File: config.mk
export PLATFORM = ihp-sg13g2
export DESIGN_NAME = pipe_stage_reg
export DESIGN_NICKNAME = d
export VERILOG_FILES = /design/src/rtl/pipe_pkg.sv /design/src/rtl/pipe_payload_reg.sv /design/src/rtl/pipe_stage_reg.sv
export SDC_FILE = /design/constraint.sdc
export NUM_CORES = 1
export LEC_CHECK = 0
export BUFFER_PORTS_ARGS = -buffer_cell sg13g2_buf_2
export CORE_ASPECT_RATIO = 0.8
export CORE_MARGIN = 20
export CORE_UTILIZATION = 40
export DETAILED_ROUTE_END_ITERATION = 10
export GPL_ROUTABILITY_DRIVEN = 0
export PLACE_DENSITY_LB_ADDON = 0.15
export SLEW_MARGIN = 20
export SYNTH_ARGS = -nofsm -noshare
export SYNTH_HDL_FRONTEND = slang
export SYNTH_SLANG_ARGS = --single-unit
File: constraint.sdc
create_clock -name clk -period 1.05 [get_ports clk]
set_input_delay 0.21 -clock clk [delete_from_list [all_inputs] [get_ports clk]]
set_output_delay 0.21 -clock clk [all_outputs]
set_load 0.005 [all_outputs]
File: src/rtl/pipe_pkg.sv
// Shared state encoding and default field widths for the pipeline stage register.
package pipe_pkg;

    localparam int DATA_W_DEF = 32;
    localparam int RD_W_DEF   = 5;
    localparam int CTRL_W_DEF = 4;

    localparam logic [1:0] ST_EMPTY = 2'd0;
    localparam logic [1:0] ST_ONE   = 2'd1;
    localparam logic [1:0] ST_FULL  = 2'd2;

    // Perf counters stick at all-ones rather than wrapping to a misleading small value.
    function automatic logic [31:0] sat_inc(input logic [31:0] v);
        return (v == 32'hFFFF_FFFF) ? v : v + 32'd1;
    endfunction

endpackage

File: src/rtl/pipe_payload_reg.sv
// Parametrised payload register with load enable and synchronous clear.
module pipe_payload_reg #(
    parameter int W = 8
) (
    input  logic         clk,
    input  logic         clr_i,
    input  logic         ld_i,
    input  logic [W-1:0] d_i,
    output logic [W-1:0] q_o
);

    logic [W-1:0] data_q;

    // NOTE: clear beats load so a reset in the same cycle as an accept leaves zeros.
    always_ff @(posedge clk) begin
        if (clr_i) begin
            data_q <= '0;
        end else if (ld_i) begin
            data_q <= d_i;
        end
    end

    assign q_o = data_q;

endmodule

File: src/rtl/pipe_stage_reg.sv
// Two-entry skid-buffered pipeline stage (main + skid registers).
// Optional bubble counter enabled by defining PIPE_STAGE_PERF_EN.
module pipe_stage_reg
    import pipe_pkg::*;
#(
    parameter int DATA_W = DATA_W_DEF,
    parameter int RD_W   = RD_W_DEF,
    parameter int CTRL_W = CTRL_W_DEF
) (
    input  logic              clk,
    input  logic              Reset,
    input  logic              flush,
    input  logic              in_valid,
    output logic              in_ready,
    input  logic [DATA_W-1:0] in_rb,
    input  logic [DATA_W-1:0] in_alu,
    input  logic [RD_W-1:0]   in_rd,
    input  logic [CTRL_W-1:0] in_ram_ctrl,
    input  logic              in_l,
    input  logic              in_rf_le,
    output logic              out_valid,
    input  logic              out_ready,
    output logic [DATA_W-1:0] out_rb,
    output logic [DATA_W-1:0] out_alu,
    output logic [RD_W-1:0]   out_rd,
    output logic [CTRL_W-1:0] out_ram_ctrl,
    output logic              out_l,
    output logic              out_rf_le,
    output logic [31:0]       bubble_cnt
);

    localparam int PW = 2 * DATA_W + RD_W + CTRL_W + 2;

    logic [1:0]        state_q, state_d;
    logic              in_ready_q;
    logic              main_ld, skid_ld;
    logic              in_hs, out_hs;
    logic [PW-1:0]     in_pl, main_d, main_q, skid_q;
    logic [CTRL_W-1:0] ram_ctrl_raw;
    logic              l_raw, rf_le_raw;

    assign in_pl     = {in_rb, in_alu, in_rd, in_ram_ctrl, in_l, in_rf_le};
    assign out_valid = (state_q != ST_EMPTY);
    assign in_ready  = in_ready_q;
    assign in_hs     = in_valid && in_ready_q;
    assign out_hs    = out_valid && out_ready;

    // NOTE: every always_comb output gets a default first so no path can infer a latch.
    always_comb begin
        state_d = state_q;
        main_ld = 1'b0;
        skid_ld = 1'b0;
        if (flush) begin
            state_d = ST_EMPTY;
        end else begin
            case (state_q)
                ST_EMPTY: begin
                    if (in_hs) begin
                        main_ld = 1'b1;
                        state_d = ST_ONE;
                    end
                end
                ST_ONE: begin
                    if (in_hs && out_hs) begin
                        main_ld = 1'b1;
                    end else if (in_hs) begin
                        skid_ld = 1'b1;
                        state_d = ST_FULL;
                    end else if (out_hs) begin
                        state_d = ST_EMPTY;
                    end
                end
                ST_FULL: begin
                    if (out_hs) begin
                        main_ld = 1'b1;
                        state_d = ST_ONE;
                    end
                end
                default: state_d = ST_EMPTY;
            endcase
        end
    end

    // In FULL the only legal main refill is the older skid entry, keeping order.
    assign main_d = (state_q == ST_FULL) ? skid_q : in_pl;

    // NOTE: sequential state uses non-blocking assignments so all registers update together.
    always_ff @(posedge clk) begin
        if (Reset) begin
            state_q    <= ST_EMPTY;
            in_ready_q <= 1'b1;
        end else begin
            state_q    <= state_d;
            in_ready_q <= (state_d != ST_FULL);
        end
    end

    pipe_payload_reg #(.W(PW)) u_main (
        .clk   (clk),
        .clr_i (Reset),
        .ld_i  (main_ld),
        .d_i   (main_d),
        .q_o   (main_q)
    );

    pipe_payload_reg #(.W(PW)) u_skid (
        .clk   (clk),
        .clr_i (Reset),
        .ld_i  (skid_ld),
        .d_i   (in_pl),
        .q_o   (skid_q)
    );

    assign {out_rb, out_alu, out_rd, ram_ctrl_raw, l_raw, rf_le_raw} = main_q;

    // Side-effecting controls must never leak out of an empty stage.
    assign out_ram_ctrl = out_valid ? ram_ctrl_raw : '0;
    assign out_l        = out_valid && l_raw;
    assign out_rf_le    = out_valid && rf_le_raw;

`ifdef PIPE_STAGE_PERF_EN
    logic [31:0] bubble_q;

    always_ff @(posedge clk) begin
        if (Reset) begin
            bubble_q <= '0;
        end else if (!out_valid) begin
            bubble_q <= sat_inc(bubble_q);
        end
    end

    assign bubble_cnt = bubble_q;
`else
    assign bubble_cnt = '0;
`endif

endmodule

==> out/metrics.yaml, run 1 <==
die:
  taps: 0
  core-area_mm2: 0.03537
  dieArea_mm2: 0.05324
  num_rows: 44
  ios: 189
  die_h_um: 210.4
  initial_core_util_pct: 41.06
  die-width_um: 253.0
clock_network:
  clk_latency_ns: 0.37
  path_clk_slew_ns: 0.02
  root_buffer: "buf_8"
  tritoncts: "built"
  cts_buffer_depth: 3
  cts_buffers: 49
  numClockSinks: 153
  cts-htree-levels: 5
sta:
  setup_viol: 158
  relSlewSlack_pct: 91.17
  fin_skew_ns: 0.005135
  totalNegativeSetupSlack_ns: -18.04
  finalCritPeriodShare_pct: 114.8
  maxSlewViolCount: 0
  fmax_ghz: 0.8294
  finalHoldViolations: 0
  worstMarginPinSlew_ns: 0.2214
  fin_ws_ns: -0.1557
  rsz0062_at_grt: "true"
  drv_fanout: 1
  period_minus_slack_ns: 1.206
routing:
  drc: 0
  drt-metal2-wl_um: 17850
  firstDrtPassIters: 4
  ant_nets: 0
  metal3WireLength_um: 14650
  metal4_length_um: 105
  top_layer: "Metal5"
  finalWirelength_um: 32630
  dr.first_iter.drc_count: 267
  vias: 6527
  drt-vias-per-instance: 5.087
  wl_per_cell_um: 25.43
layout:
  layout_common_cells: "buf_2, tiehi, dfrbpq_1"
  diodes: 0
  finalInstanceArea_mm2: 0.02107
  layout_commonest_cell: "buf_2"
  synthToLayoutAreaGrowth_pct: 45.10
  drive_gt1_share_pct: 34.76
  nets: 1358
power_and_ir_drop:
  vdd_drop_max_uv: 22750
  cellLeakagePower_nw: 1059
  power.density_mw_per_mm2: 770.7
outcome:
  run_status: "complete, but fails checks"
  violations: "fanout limit, setup timing"
job:
  cap_viol_max_count: 0
yosys:
  yosys_warnings: 1
  ys_seq_area_share_pct: 51.62
  ys_ff_latch: 153
  synth.area.top_cells: "dfrbpq_1, mux2_1, nand2_1"
  synth_top_area_share_pct: 51.62
  syn_avg_cell_area_um2: 16.44
  yosys.area.top_type: "dfrbpq_1"
  syn_inst: 883
  syn-cell-area_mm2: 0.01452
  synth_cell_type_count: 22
critical_path:
  cpPeakStageDelay_ns: 0.17
  critPathTopFamily: "buffers and inverters"
  cpMaxStageDelayCell: "dfrbpq_1"
  path_class: "register to register"
  required_ns: 1.29
  crit_path_cell_trace: "nand3b_1, buf_4, buf_1, nor4_2, buf_2, buf_16, buf_1, nand2_2, a21oi_2"
  cpMostUsedCell: "buf_1"
  endpoint_kind: "register"
  critical_path.max_fanout: 8
  start_kind: "register"
  arrival_ns: 1.45
  critPathBufInv: 5
min_path:
  hold_path.class: "input pin to register"
placed_design:
  port-buffer-count: 156
  place_area_mm2: 0.01722
  dp_hpwl_um: 24600
global_route:
  grt_start_max_net_pins: 17
  grt_pass1_wl_um: 49380
  overflow: 0
  antenna_found_initial: 0
  track_usage_pct: 7.993
  first_global_vias: 7232
## report_power, final
part | total [W] | internal (W) | switching, W
Clock | 0.00656 | 0.00453 | 0.00203
Combinational | 0.00138 | 0.000720 | 0.000662
Sequential | 0.00829 | 0.00820 | 0.0000885
Total | 0.0162 | 0.0135 | 0.00278
## registers in the layout, summed over array words and instances (netlist names)
signal	flops
state_q	2
in_ready	1
u_skid.q_o	75
u_main.q_o	75
## cell usage after synthesis
cell      count
dfrbpq_1    153
tiehi         1
o21ai_1       1
tielo         1
nand3b_1      2
nor2b_1       1
a21oi_1      76
inv_1        81
a221oi_1     75
nor3_1        1
or2_1         1
or4_1         1
buf_4        17
a21oi_2       1
buf_8         9
nand2b_1      1
buf_1       129
nor2_1       83
buf_2        19
nor4_2        1
nand2_1     152
mux2_1       77
## through the flow
stage,hold WS [ns],cells,worst slack (ns),power (W),utilization (%)
floorplan,0.2773,1066,0.009389,0.008991,-
global placement,0.2826,1182,-0.1962,0.009433,48.68
detailed placement,0.2891,1183,-0.2298,0.009440,48.70
CTS,0.00009909,1267,-0.1129,0.01618,57.37
global route,0.0002450,1283,-0.2689,0.01676,59.57
finish,0.02136,1283,-0.1557,0.01624,59.57
## cells by family (layout without fill, tap and decap cells)
kind of cell / count (synthesis) / count (layout) / synth area share, %
AOI/OAI and AO/OA: 153 / 153 / 12.41
buffers and inverters: 255 / 472 / 13.83
DFF: 153 / 153 / 51.62
muxes: 77 / 77 / 9.621
other: 2 / 185 / 0.09996
and+or+nand+nor: 243 / 243 / 12.42
## repair_timing
| item | 4_1_cts | 5_1_grt |
|---|---|---|
| pin swaps | 156 | 70 |
| cloned | 0 | 0 |
| setup buffers | 17 | 6 |
| hold buffers | 11 | 10 |
| hold endpoints to repair | 11 | 10 |
| gates resized for setup | 178 | 63 |
| setup endpoints to repair | 157 | 158 |
## routing by layer
layer   global-route usage, %  vias to the layer above
Metal5                      0                        -
Metal2                  19.22                     2907
Metal3                  13.35                       33
Metal1                      -                     3585
Metal4                      0                        2
## cell type report
type                    count  area, um2
clock buffers              49       1504
clock inverters             7      38.10
fillers                  1886      14300
inverters                  81      442.7
multi-input cells         473       5670
flip-flops and latches    153       7497
tie cells                 185       1343
repair buffers            335       4574
## worst reg2reg max path, delay by kind of cell, from the launching register on
kind                   cells  stage delay [ns]
flip-flops                 1             0.17
buffers and inverters      5             0.51
AND/OR/NAND/NOR            3             0.34
AO/OA/AOI/OAI              1             0.06
## final timing paths
check                                    start             end  slack (ns)  cells past startpoint
worst max-delay path                state_q[1]  u_skid.q_o[64]       -0.16                      9
worst min register to register  u_skid.q_o[46]  u_skid.q_o[46]        0.29                      2
worst min-delay path                in_alu[31]  u_skid.q_o[42]        0.02                      3
worst max register to register      state_q[1]  u_skid.q_o[64]       -0.16                      9
Power figures use the tool's default switching activity.
==> inputs of run 2 (changes only) <==
--- a/config.mk
+++ b/config.mk
@@ -6,9 +6,12 @@
 export NUM_CORES = 1
 export LEC_CHECK = 0
 export BUFFER_PORTS_ARGS = -buffer_cell sg13g2_buf_2
+export CAP_MARGIN = 5
+export CELL_PAD_IN_SITES_DETAIL_PLACEMENT = 0
+export CELL_PAD_IN_SITES_GLOBAL_PLACEMENT = 1
 export CORE_ASPECT_RATIO = 0.8
 export CORE_MARGIN = 20
-export CORE_UTILIZATION = 40
+export CORE_UTILIZATION = 39
 export DETAILED_ROUTE_END_ITERATION = 10
 export GPL_ROUTABILITY_DRIVEN = 0
 export PLACE_DENSITY_LB_ADDON = 0.15
==> out/metrics.yaml, run 2 (synthesis results as in run 1) <==
outcome:
  run_status: "complete, but fails checks"
  violations: "fanout limit, setup timing"
job:
  cap_viol_max_count: 0
sta:
  period_minus_slack_ns: 1.206
  rsz0062_at_grt: "true"
  fmax_ghz: 0.8291
  relSlewSlack_pct: 89.43
  totalNegativeSetupSlack_ns: -17.04
  worstMarginPinSlew_ns: 0.2650
  setup_viol: 157
  maxSlewViolCount: 0
  fin_skew_ns: 0.004635
  finalHoldViolations: 0
  fin_ws_ns: -0.1561
  drv_fanout: 1
  finalCritPeriodShare_pct: 114.9
layout:
  nets: 1340
  layout_common_cells: "buf_2, dfrbpq_1, tiehi"
  diodes: 0
  finalInstanceArea_mm2: 0.02162
  layout_commonest_cell: "buf_2"
  synthToLayoutAreaGrowth_pct: 48.91
  drive_gt1_share_pct: 40.00
  fillCellCount: 1882
die:
  dieArea_mm2: 0.05436
  die-width_um: 255.7
  die_h_um: 212.6
  ios: 189
  core-area_mm2: 0.03585
  taps: 0
  num_rows: 44
  initial_core_util_pct: 40.51
critical_path:
  path_class: "register to output pin"
  arrival_ns: 1.00
  cpMaxStageDelayCell: "dfrbpq_1"
  start_kind: "register"
  cpPeakStageDelay_ns: 0.17
  endpoint_kind: "output pin"
  required_ns: 0.84
  crit_path_cell_trace: "buf_2, nor2_2, buf_8, nor2_2, buf_2"
  critical_path.max_fanout: 4
routing:
  drc: 0
  metal3WireLength_um: 14200
  metal4_length_um: 342
  finalWirelength_um: 32210
  vias: 6384
  drt-metal2-wl_um: 17660
  ant_nets: 0
  firstDrtPassIters: 6
  wl_per_cell_um: 25.46
  dr.first_iter.drc_count: 251
  drt-vias-per-instance: 5.047
power_and_ir_drop:
  cellLeakagePower_nw: 1065
  vdd_drop_max_uv: 18380
  power.density_mw_per_mm2: 751.9
clock_network:
  root_buffer: "buf_8"
  cts-htree-levels: 5
  cts_buffer_depth: 3
  numClockSinks: 153
  tritoncts: "built"
  path_clk_slew_ns: 0.03
  cts_buffers: 49
  clk_latency_ns: 0.37
global_route:
  grt_pass1_wl_um: 49180
  first_global_vias: 7270
  antenna_found_initial: 0
  track_usage_pct: 7.837
  overflow: 0
  grt_start_max_net_pins: 17
min_path:
  hold_path.class: "input pin to register"
placed_design:
  place_area_mm2: 0.01723
  port-buffer-count: 156
  dp_hpwl_um: 24370
## run 2: changes by cell type in the layout (fill, tap and decap cells not counted), moves of 10 or more
cell,previous run,this run
buf_16,44,62
a21oi_1,9,22
buf_2,169,179
nand2_1,79,22
a21oi_2,68,55
nand2_2,73,130
buf_1,71,47
buf_4,19,5
dlygate4sd3_1,21,10
## run 2: worst paths after layout
| path | endpoint | slack [ns] | cells after the start | startpoint |
|---|---|---|---|---|
| worst max-delay path | out_ram_ctrl[3] | -0.16 | 5 | state_q[1] |
| worst min-delay path | u_skid.q_o[57] | 0.02 | 3 | in_rb[14] |
| worst max register to register | u_main.q_o[65] | -0.14 | 8 | state_q[1] |
| worst min register to register | u_skid.q_o[26] | 0.29 | 2 | u_skid.q_o[26] |
## run 2: per-layer routing
| layer | vias up | global-route usage, % | share of wire [%] |
|---|---|---|---|
| Metal1 | 3549 | - | - |
| Metal2 | 2795 | 19.10 | 55 |
| Metal3 | 40 | 12.91 | 44 |
| Metal4 | 0 | 0 | 1.1 |
| Metal5 | - | 0 | 0 |
## run 2: per-stage QoR
stage          cells  util (%)  hold WS [ns]  power, W  worst slack [ns]
3_3_place_gp    1176     48.04        0.2845  0.009457           -0.2549
2_1_floorplan   1066         -        0.2773  0.008991          0.009389
3_5_place_dp    1177     48.06        0.2891  0.009461           -0.2583
4_1_cts         1262     60.05     0.0003134   0.01633           -0.1636
5_1_grt         1265     60.32     0.0009429   0.01678           -0.2558
6_report        1265     60.32       0.02397   0.01626           -0.1561
## run 2: layout make-up
type / instances / area (um2) / share of cell area [%]
clock buffer: 49 / 1504 / 6.956
inverter: 81 / 442.7 / 2.047
timing repair buffer: 317 / 4995 / 23.10
clock inverter: 7 / 38.10 / 0.1762
sequential: 153 / 7495 / 34.66
multi-input combinational: 473 / 5804 / 26.84
tie: 185 / 1343 / 6.210
## run 2: critical path: cells and delay by family, from the launching register on
kind,cells,cell delay [ns]
flops,1,0.17
buf+inv,3,0.29
simple gates,2,0.17
## run 2: timing repair
action / in CTS / in global routing
gates resized for setup: 320 / 9
hold endpoints to repair: 7 / 3
setup endpoints to repair: 157 / 158
pin swaps: 175 / 23
hold buffers: 7 / 3
setup buffers: 23 / 1
## run 2: where the power goes
group / internal, W / total [W] / switching [W]
Clock: 0.00453 / 0.00657 / 0.00203
Combinational: 0.000747 / 0.00140 / 0.000654
Sequential: 0.00820 / 0.00829 / 0.0000859
==> inputs of run 3 (changes only) <==
--- a/config.mk
+++ b/config.mk
@@ -11,9 +11,10 @@
 export CELL_PAD_IN_SITES_GLOBAL_PLACEMENT = 1
 export CORE_ASPECT_RATIO = 0.8
 export CORE_MARGIN = 20
-export CORE_UTILIZATION = 39
+export CORE_UTILIZATION = 44
 export DETAILED_ROUTE_END_ITERATION = 10
 export GPL_ROUTABILITY_DRIVEN = 0
+export MAX_ROUTING_LAYER = Metal4
 export PLACE_DENSITY_LB_ADDON = 0.15
 export SLEW_MARGIN = 20
 export SYNTH_ARGS = -nofsm -noshare
==> constraint.sdc (replaced) <==
create_clock -name clk -period 1.3 [get_ports clk]
set_input_delay 0.26 -clock clk [delete_from_list [all_inputs] [get_ports clk]]
set_output_delay 0.26 -clock clk [all_outputs]
set_load 0.005 [all_outputs]
==> out/metrics.yaml, run 3 (synthesis results as in run 1) <==
outcome:
  run_status: "complete, but fails checks"
  violations: "fanout limit, setup timing"
critical_path:
  rr_worst_depth: 8
  endpoint_kind: "register"
  start_kind: "register"
  cpMostUsedCell: "buf_2"
  crit_path_cell_trace: "nand3b_1, buf_1, a21oi_2, o21ai_1, buf_2, buf_8, buf_2, a221oi_1"
  path_class: "register to register"
  critPathBufInv: 4
  critPathTopFamily: "buffers and inverters"
  cpPeakStageDelay_ns: 0.19
  arrival_ns: 1.52
  required_ns: 1.51
  cpMaxStageDelayCell: "dfrbpq_2"
  cp.depth: 8
  critical_path.max_fanout: 5
layout:
  synthToLayoutAreaGrowth_pct: 30.03
  nets: 1312
  diodes: 0
  drive_gt1_share_pct: 23.12
  layout_common_cells: "buf_2, tiehi, nand2_1"
  finalInstanceArea_mm2: 0.01888
  layout_commonest_cell: "buf_2"
  fillCellCount: 1793
clock_network:
  cts-htree-levels: 5
  cts_buffer_depth: 3
  hold_buffers: 0
  cts_buffers: 49
  numClockSinks: 153
  clk_latency_ns: 0.37
  root_buffer: "buf_8"
  path_clk_slew_ns: 0.03
  tritoncts: "built"
placed_design:
  port-buffer-count: 156
  dp_hpwl_um: 23890
  dp_slack_ns: -0.1255
  place_area_mm2: 0.01696
global_route:
  grt_start_max_net_pins: 17
  track_usage_pct: 11.12
  grt_pass1_wl_um: 46010
  antenna_found_initial: 0
  overflow: 0
  first_global_vias: 7008
sta:
  finalCritPeriodShare_pct: 100.2
  period_minus_slack_ns: 1.302
  relSlewSlack_pct: 92.11
  fin_ws_ns: -0.002266
  totalNegativeSetupSlack_ns: -0.003807
  fin_skew_ns: 0.004168
  setup_viol: 2
  drv_fanout: 1
  maxSlewViolCount: 0
  fmax_ghz: 0.7679
  worstMarginPinSlew_ns: 0.1978
  rsz0062_at_grt: "true"
  finalHoldViolations: 0
die:
  core-area_mm2: 0.03216
  dieArea_mm2: 0.04923
  die-width_um: 243.1
  initial_core_util_pct: 45.15
  die_h_um: 202.5
  ios: 189
  taps: 0
  num_rows: 42
power_and_ir_drop:
  vdd_drop_max_uv: 27590
  cellLeakagePower_nw: 936.6
  power.total_w: 0.01287
  power.density_mw_per_mm2: 681.4
min_path:
  hold_path.class: "input pin to register"
  min_path_cells: 3
routing:
  vias: 6321
  wl_per_cell_um: 24.66
  firstDrtPassIters: 5
  finalWirelength_um: 30500
  ant_nets: 0
  drc: 0
  drt-vias-per-instance: 5.110
  dr.first_iter.drc_count: 214
job:
  cap_viol_max_count: 0
==> run 3: worst min-delay path: stages <==
cell     delay [ns]
buf_2          0.06
nand2_1        0.03
a21oi_1        0.05
==> run 3: metal layers <==
layer	track usage, %	wire length (um)	up-vias
Metal5	-	0	-
Metal4	0.06102	199	0
Metal3	14.45	14400	41
Metal2	18.01	15900	2792
Metal1	-	-	3488
==> run 3: final cells by class <==
class / count / area (um2) / area share [%]
Clock buffer: 49 / 1504 / 7.967
Clock inverter: 7 / 38.10 / 0.2018
Inverter: 81 / 440.9 / 2.335
Multi-Input combinational cell: 473 / 5022 / 26.60
Sequential cell: 153 / 7501 / 39.73
Tie cell: 185 / 1343 / 7.111
Timing Repair Buffer: 289 / 3032 / 16.06
==> run 3: what timing repair did <==
action                     4_1_cts  5_1_grt
pin swaps                        2       28
gates resized for setup          3       37
setup buffers                    5       10
setup endpoints to repair       10      142
==> run 3: power by group <==
| group | internal, W | total [W] | switching, W |
|---|---|---|---|
| combinational | 0.000441 | 0.000908 | 0.000467 |
| sequential | 0.00663 | 0.00670 | 0.0000688 |
| clock | 0.00366 | 0.00526 | 0.00160 |
| total | 0.0107 | 0.0129 | 0.00214 |
==> run 3: final timing paths <==
path | start | endpoint | slack [ns]
worst max-delay path | state_q[1] | u_main.q_o[44] | -0.002
worst min register to register | u_skid.q_o[38] | u_skid.q_o[38] | 0.29
worst max register to register | state_q[1] | u_main.q_o[44] | -0.002
worst min-delay path | in_alu[27] | u_skid.q_o[38] | 0.07
==> run 3: through the flow <==
step / util [%] / hold WS [ns] / std cells
global placement: 52.75 / 0.2825 / 1168
CTS: 57.71 / 0.04169 / 1229
finish: 58.71 / 0.06887 / 1237
global route: 58.71 / 0.03718 / 1237
floorplan: - / 0.2773 / 1066
detailed placement: 52.75 / 0.2870 / 1168
